## config.mk

```make
export PLATFORM = asap7
export DESIGN_NAME = set_assoc_cache_ctrl
export DESIGN_NICKNAME = d
export VERILOG_FILES = /design/src/rtl/set_assoc_cache_ctrl.sv
export SDC_FILE = /design/constraint.sdc
export NUM_CORES = 2
export LEC_CHECK = 0
export ABC_AREA = 0
export ABC_CLOCK_PERIOD_IN_PS = 430
export BUFFER_PORTS_ARGS = -buffer_cell BUFx2_ASAP7_75t_R
export CORE_ASPECT_RATIO = 1.1
export CORE_MARGIN = 1.2
export CORE_UTILIZATION = 30
export CORNER = BC
export CTS_BUF_LIST = BUFx8_ASAP7_75t_R
export CTS_CLUSTER_DIAMETER = 15
export CTS_CLUSTER_SIZE = 8
export DETAILED_ROUTE_END_ITERATION = 6
export HOLD_SLACK_MARGIN = 6.0
export PLACE_DENSITY_LB_ADDON = 0.15
export SLEW_MARGIN = 0
export SYNTH_ARGS = -nofsm -noshare
export SYNTH_HDL_FRONTEND = slang
export SYNTH_SLANG_ARGS = --single-unit
```

## constraint.sdc

```tcl
# times in ps, capacitances in fF
create_clock -name clk -period 430 [get_ports clk]
set_input_delay 107.5 -clock clk [delete_from_list [all_inputs] [get_ports clk]]
set_output_delay 107.5 -clock clk [all_outputs]
set_load 0.5 [all_outputs]
```

## src/rtl/set_assoc_cache_ctrl.sv

```systemverilog
// 2-way, 8-set read-only cache controller with per-set LRU replacement and line refill from memory.
// Defining CACHE_STATS_EN adds saturating hit_count/miss_count outputs.
module set_assoc_cache_ctrl #(
    parameter int STAT_W = 16
) (
    input  logic         clk,
    input  logic         rst_n,
    input  logic         req_valid,
    output logic         req_ready,
    input  logic [11:0]  req_addr,
    input  logic         flush,
    output logic         resp_valid,
    output logic         resp_hit,
    output logic [127:0] resp_line,
    output logic [7:0]   resp_byte,
    output logic         mem_req,
    output logic [7:0]   mem_addr,
    input  logic         mem_valid,
    input  logic [127:0] mem_line
`ifdef CACHE_STATS_EN
    ,
    output logic [STAT_W-1:0] hit_count,
    output logic [STAT_W-1:0] miss_count
`endif
);

    typedef enum logic [1:0] {
        IDLE     = 2'd0,
        LOOKUP   = 2'd1,
        MEM_WAIT = 2'd2,
        RESP     = 2'd3
    } state_t;

    state_t       state_r;
    state_t       state_s;
    logic [11:0]  addr_r;
    logic [1:0]   valid_r [8];
    logic [7:0]   lru_r;
    logic [4:0]   tag_mem  [2][8];
    logic [127:0] line_mem [2][8];

    logic [2:0]   set_s;
    logic [4:0]   tag_s;
    logic [3:0]   off_s;
    logic         hit0_s;
    logic         hit1_s;
    logic         hit_s;
    logic         victim_s;
    logic [127:0] hit_line_s;

    function automatic logic [7:0] byte_sel(input logic [127:0] line, input logic [3:0] off);
        return line[{off, 3'b000} +: 8];
    endfunction

    assign set_s = addr_r[6:4];
    assign tag_s = addr_r[11:7];
    assign off_s = addr_r[3:0];

    assign req_ready = (state_r == IDLE) && !flush;

    // Tag compare, hit line select and victim choice for the latched set.
    always_comb begin
        hit0_s     = valid_r[set_s][0] && (tag_mem[0][set_s] == tag_s);
        hit1_s     = valid_r[set_s][1] && (tag_mem[1][set_s] == tag_s);
        hit_s      = hit0_s || hit1_s;
        hit_line_s = hit1_s ? line_mem[1][set_s] : line_mem[0][set_s];
        if (!valid_r[set_s][0]) begin
            victim_s = 1'b0;
        end else if (!valid_r[set_s][1]) begin
            victim_s = 1'b1;
        end else begin
            victim_s = lru_r[set_s];
        end
    end

    // Next-state logic.
    always_comb begin
        state_s = state_r;
        case (state_r)
            IDLE: begin
                if (req_valid && !flush) begin
                    state_s = LOOKUP;
                end else begin
                    state_s = IDLE;
                end
            end
            LOOKUP: begin
                if (hit_s) begin
                    state_s = RESP;
                end else begin
                    state_s = MEM_WAIT;
                end
            end
            MEM_WAIT: begin
                if (mem_valid) begin
                    state_s = RESP;
                end else begin
                    state_s = MEM_WAIT;
                end
            end
            RESP:    state_s = IDLE;
            default: state_s = IDLE;
        endcase
    end

    // State register.
    always_ff @(posedge clk) begin
        if (!rst_n) begin
            state_r <= IDLE;
        end else begin
            state_r <= state_s;
        end
    end

    // Request latch, valid/LRU bookkeeping and registered response/memory outputs.
    always_ff @(posedge clk) begin
        if (!rst_n) begin
            addr_r     <= 12'h000;
            lru_r      <= 8'h00;
            resp_valid <= 1'b0;
            resp_hit   <= 1'b0;
            resp_line  <= 128'h0;
            resp_byte  <= 8'h00;
            mem_req    <= 1'b0;
            mem_addr   <= 8'h00;
            for (int i = 0; i < 8; i++) begin
                valid_r[i] <= 2'b00;
            end
        end else begin
            case (state_r)
                IDLE: begin
                    if (flush) begin
                        lru_r <= 8'h00;
                        for (int i = 0; i < 8; i++) begin
                            valid_r[i] <= 2'b00;
                        end
                    end else if (req_valid) begin
                        addr_r <= req_addr;
                    end
                end
                LOOKUP: begin
                    if (hit_s) begin
                        // LRU bit names the way to evict next: the one not just used.
                        lru_r[set_s] <= ~hit1_s;
                        resp_valid   <= 1'b1;
                        resp_hit     <= 1'b1;
                        resp_line    <= hit_line_s;
                        resp_byte    <= byte_sel(hit_line_s, off_s);
                    end else begin
                        mem_req  <= 1'b1;
                        mem_addr <= addr_r[11:4];
                    end
                end
                MEM_WAIT: begin
                    if (mem_valid) begin
                        valid_r[set_s][victim_s] <= 1'b1;
                        lru_r[set_s]             <= ~victim_s;
                        mem_req                  <= 1'b0;
                        resp_valid               <= 1'b1;
                        resp_hit                 <= 1'b0;
                        resp_line                <= mem_line;
                        resp_byte                <= byte_sel(mem_line, off_s);
                    end
                end
                RESP: begin
                    resp_valid <= 1'b0;
                end
                default: begin
                    resp_valid <= 1'b0;
                    mem_req    <= 1'b0;
                end
            endcase
        end
    end

    // Tag and line storage; contents are qualified by valid_r so they are never reset.
    always_ff @(posedge clk) begin
        if (rst_n && (state_r == MEM_WAIT) && mem_valid) begin
            tag_mem[victim_s][set_s]  <= tag_s;
            line_mem[victim_s][set_s] <= mem_line;
        end
    end

`ifdef CACHE_STATS_EN
    // Saturating lookup statistics.
    always_ff @(posedge clk) begin
        if (!rst_n) begin
            hit_count  <= {STAT_W{1'b0}};
            miss_count <= {STAT_W{1'b0}};
        end else if (state_r == LOOKUP) begin
            if (hit_s) begin
                if (hit_count != {STAT_W{1'b1}}) begin
                    hit_count <= hit_count + {{(STAT_W-1){1'b0}}, 1'b1};
                end
            end else begin
                if (miss_count != {STAT_W{1'b1}}) begin
                    miss_count <= miss_count + {{(STAT_W-1){1'b0}}, 1'b1};
                end
            end
        end
    end
`endif

endmodule

```

# Word level (Yosys, flattened, before mapping)
# Memories as Yosys holds them, arrays and structs flattened. A register that Yosys moved wholly into a read port is not among the register bits.
# Cells that the tools add are included.
# totals
ff_bits	169
mem_bits_rw	2144
input_bits	145
out_inout_bits	148
wordCells	137
n_memories	3
# op_classes
n_lt_le_gt_ge	6
eq_ne	9
shift	2
n_mux	73
bitwise	13
n_reduce_logical	22
# memory_table
memory	depth	width	rd	rd_ports_with_merged_regs	write_ports	line	text
line_mem	2	1024	2	0	1	40	logic [127:0] line_mem [2][8];
tag_mem	2	40	2	0	1	39	logic [4:0] tag_mem [2][8];
valid_r	8	2	1	1	8	37	logic [1:0] valid_r [8];
# ops
op	count
1024-bit two-way mux	1
128-bit two-way mux	8
128-bit binary-select mux with 3-bit select	2
128-bit demux with 3-bit select	1
128-bit case mux with 2 select lines	1
128-bit by 8-bit indexed part select with 8-bit output	2
40-bit two-way mux	1
8-bit two-way mux	5
5-bit binary-select mux with 3-bit select	2
5-bit two-way mux	5
8-bit case mux with 3 select lines	1
2-bit two-way mux	11
1-bit two-way mux	21
8-bit bitwise mux	2
8-bit case mux with 2 select lines	1
5-bit demux with 3-bit select	1
3-bit AND reduction	4
5-bit == test	2
1-bit logical AND	9
3-bit two-way mux	3
2-bit inequality test (second input constant)	4
1-bit bitwise OR	8
2-bit case mux with 4 select lines	1
3-bit nonzero test	2
22 further kinds	27

# Depth between registers and ports, before layout
# logic_depth
word_depth	11
ltp_mapped	17
mapped_depth_nobuf	11

# Worst setup path after synthesis
# OpenSTA, ideal clock, no wires.
# synth_path
kind	reg2reg
startpoint	register addr_r[4]
endpoint	register mem_addr[6]
setup_ps	15.2
t_arrival_ps	351.9
path_slack_ps	62.9
stages_incl_launch_ff	15
path_cell_list	DFFHQNx1 > BUFx6f > BUFx2 > NAND2x1 > OA211x2 > OR4x1 > XOR2x2 > AND3x1 > BUFx2 > BUFx3 > BUFx2 > NOR3x1 > BUFx2 > NAND2x1 > OA211x2
# synth_between
elab_chain_len	9
elab_cells_between_ends	14
# synth_rtl
item	line	text
start: declaration	36	logic [11:0] addr_r;
start signal: assignment	138	addr_r <= req_addr;
3-bit inverter with 4-bit output (implied by the code) *	63, 64	
5-bit binary-select mux with 3-bit select (on tied branches)	63, 64	
5-bit two-way mux (on tied branches) (2 in series)	63, 64	
5-bit == test (on tied branches)	63, 64	
1-bit logical AND (on tied branches)	63, 64	
1-bit logical OR *	65	hit_s = hit0_s || hit1_s;
1-bit inverter (no line) *	n/a	
2-bit AND reduction (no line) *	n/a	
end signal: assignment	151	mem_addr <= addr_r[11:4];
end: declaration	17	output logic [7:0] mem_addr,
# Mark *: on every way between the ends. The rest lies on a longest branch, timed or not. The select of a mux whose other input is x is not followed.
# A chain may end at the register's enable or synchronous reset.

# Worst setup path after layout
# layout_path
startpoint	register addr_r[4]
endpoint	register resp_byte[6]
# layout_between
elab_chain_len	10
elab_cells_between_ends	24
# layout_rtl
item	line	text
3-bit inverter with 4-bit output (implied by the code) *	63, 64, 66	
5-bit binary-select mux with 3-bit select	64	hit1_s = valid_r[set_s][1] && (tag_mem[1][set_s] == tag_s);
5-bit two-way mux (implied by the code) (2 in series)	64	
5-bit == test	64	
1-bit logical AND	64	
128-bit two-way mux	66	hit_line_s = hit1_s ? line_mem[1][set_s] : line_mem[0][set_s];
128-bit by 8-bit indexed part select with 8-bit output	52	return line[{off, 3'b000} +: 8];
8-bit two-way mux	142	if (hit_s) begin
8-bit case mux with 2 select lines	130	case (state_r)
end signal: assignment	148	resp_byte <= byte_sel(hit_line_s, off_s);
end signal: assignment	162	resp_byte <= byte_sel(mem_line, off_s);
end: declaration	15	output logic [7:0] resp_byte,
# Marked as above.

==> out/qor.txt <==
outcome: complete, but fails checks
failing checks: slew limit, setup timing
Final #Nets: 11200
H-tree depth: 5
cells after synthesis: 10700
Worst Tran Pin Value: 323 ps
Main synth FF type: DFFHQNx1
die area: 0.00524 mm^2
crit start category: register
minimum clock period: 432 ps
TritonCTS buffer count: 328
Final Hold Vio Count: 0
Boundary Pins: 293
# setup viols final: 2
Synth async-reset ratio: 0%
P_int: 14900 uW
Worst Setup Path Type: register to register
CTS tree: done
register area share after synthesis: 46.0%
Reg area: 675 um^2
delay-heaviest family, CP: simple AND/OR/NAND/NOR gates
critical path required time: 532 ps
R2R Path Start: addr_r[4]
Hold Path Origin: req_addr[0]
IO buf count: 292
flop2flop setup slack: -2 ps
post-placement setup slack: -3.12 ps
RSZ-0062 raised after global routing: true
Worst setup EP type: register
HP Class: input pin to register
largest net degree at the start of global routing: 66
Max-slew headroom: -0.948%
reg-to-reg endpoint: resp_byte[6]
Mean Syn Cell Area: 0.137 um^2
diode count: 0
core area: 0.00488 mm^2
count of cell types in the netlist: 43
most common cell after layout, fill and taps aside: DFFHQNx1
Synth-to-Final Area Change: 8.17%
Root Driver: BUFx8
Tot GR Track Use: 11.8%
DR pass1 iterations: 4
Iter 0 DRT Violations: 2536
Cell Chain, Critical Path: BUFx6f, OR2x2, OAI22x1, AO222x2, BUFx3, NOR3x1, OR5x1, OR3x4, BUFx6f, BUFx12f, BUFx6f, OR5x1, AND3x1, OR3x1, OR4x1, AO32x1
clock sinks: 2316
hold path depth: 2
CP max stage cell: DFFHQNx2
chip height: 75.8 um
Synth Cell Area: 0.00147 mm^2
PwrDens: 12800 mW/mm^2
hpwl dp: 37.1 mm
CP dominant cell by count: BUFx6f
Psw: 5450 uW
Lkg Pwr: 1.06 uW
row count: 271
CP max stage delay: 44 ps
Gate power share: 19.2%
Initial Util: 30.1%
first-pass GRT wire length: 71.9 mm
worst-path fanout max: 14
period utilization: 100%
Buf/Inv on CP: 5
setup ws final: -1.83 ps
yosys warns: 1
grt total ovfl: 0
DR vias/cell: 9.20
DP Cell Count: 11500
DRC viols: 0
Clock transition at path regs: 13 ps
Hold Path End: addr_r[0]
Net Count, Synth: 10900
fmax: 2320 MHz
Yosys reg bits: 2316
vias in the first global route: 91800
Fin Clk Skew: 9.29 ps
GP Congestion: 0.599
# Max-Cap Violations: 0
Worst VDD drop: 0.00326 V
crit path DAT: 534 ps
per-cell routed wire length: 4.56 um
worst-case clock buffer depth: 4
Sw Share: 26.8%
Total Neg Setup Slack: -3.53 ps
Seq pwr share: 48.4%
Filler Cells Inserted: 21600
clock share of power: 32.4%
Final Slew Violations: 8
fin cells: 11900
Worst-Skew Late Latency: 106 ps
post-route ant nets: 0
most frequent cells in the layout: DFFHQNx1 (2310), AO21x1 (2183), NOR2x1 (2071)
Die Wd: 69.1 um
WL final: 54.3 mm
share of cells above drive strength 1: 24.6%
worst-case reg-to-reg path depth: 16
multi-input logic area: 698 um^2
vias: 110000
==> kinds of logic after synthesis <==
group                     after synthesis  synth area share [%]
AOI/OAI and AO/OA                    3741                  27.8
and+or+nand+nor                      3211                  19.5
DFF                                  2316                  46.0
buffers and inverters                1449                  6.66
xor gates and xnor gates                4                0.0437
==> worst register-to-register path, delay by kind of cell, from the launching register on <==
kind	cells	stage delay (ps)
buffers and inverters	5	114
AOI/OAI and AO/OA	3	57
and+or+nand+nor	8	214
DFF	1	44
==> cell usage after synthesis (6+ instances only) <==
master / instances / share of area, %
AND2x2: 104 / 0.62
AND3x1: 270 / 1.6
AND4x1: 106 / 0.74
AND5x1: 37 / 0.29
AO21x1: 2184 / 13
AO221x1: 21 / 0.21
AO32x1: 17 / 0.13
AOI211x1: 52 / 0.62
AOI21x1: 58 / 0.46
BUFx2: 1105 / 5.5
BUFx3: 36 / 0.21
BUFx6f: 6 / 0.060
DFFHQNx1: 2316 / 46
INVx1: 299 / 0.89
NAND2x1: 265 / 1.6
NOR2x1: 2071 / 12
NOR3x1: 8 / 0.087
OA211x2: 331 / 2.6
OA21x2: 91 / 0.63
OA222x2: 144 / 1.7
OA22x2: 460 / 4.6
OA31x2: 6 / 0.089
OAI21x1: 31 / 0.25
OAI22x1: 322 / 3.2
OR2x2: 46 / 0.27
OR3x1: 186 / 1.1
OR4x1: 55 / 0.38
OR5x1: 57 / 0.45
==> sequential cells by signal, indices dropped and copies added, names as in the netlist, named ones only <==
name	cells
resp_hit	1
resp_byte	8
line_mem	2048
state_r	2
resp_valid	1
mem_addr	8
valid_r	16
tag_mem	80
addr_r	12
lru_r	8
mem_req	1
resp_line	128
==> how the worst max path moves through the flow <==
stage,from,to,depth (start not counted)
global route,addr_r[4],resp_byte[6],16
global placement,addr_r[4],resp_line[117],15
floorplan,addr_r[4],mem_addr[6],14
finish,addr_r[4],resp_byte[6],16
CTS,addr_r[4],resp_line[113],15
detailed placement,addr_r[4],resp_byte[1],15
==> stage by stage <==
step           instance area [um^2]  hold slack (ps)  util [%]  power (uW)
2_1_floorplan                  1470             34.0         -       13000
3_3_place_gp                   1520             36.2      31.2       14000
3_5_place_dp                   1520             36.5      31.2       14000
4_1_cts                        1580             8.23      32.5       20300
5_1_grt                        1590             18.0      32.6       20800
6_report                       1590             30.7      32.6       20300
==> what timing repair did <==
| item | CTS | global route |
|---|---|---|
| pin swaps | 0 | 6 |
| hold buffers | 10 | 0 |
| gates cloned | 0 | 4 |
| gates resized for setup | 1 | 40 |
| setup endpoints to repair | 2 | 153 |
| endpoints found under the hold margin | 12 | 0 |
| setup buffers | 1 | 19 |
==> per-layer routing <==
metal / GRT usage (%) / routed length [um] / up-vias
M1: - / - / 37900
M2: 26.9 / 21400 / 64000
M3: 24.9 / 26700 / 6721
M4: 3.23 / 4670 / 855
M5: 2.22 / 1540 / 10
M6: 0 / 2 / 4
M7: 0 / 14 / -
==> power groups by stage <==
stage,sequential [uW],combinational (uW),clock (uW)
4_1_cts,9850,3890,6620
2_1_floorplan,10000,3000,0
5_1_grt,9870,4030,6900
3_5_place_dp,10100,3860,0
3_3_place_gp,10100,3870,0
6_report,9840,3910,6580
==> area by class of cell <==
cell class,instances,area share (%)
clock buffer,332,3.65
sequential,2316,42.5
multi-input combinational,6957,43.9
timing repair buffer,1139,7.35
clock inverter,41,0.213
inverter,301,0.839
tap,815,1.50
(Power assumes the default switching activity.)
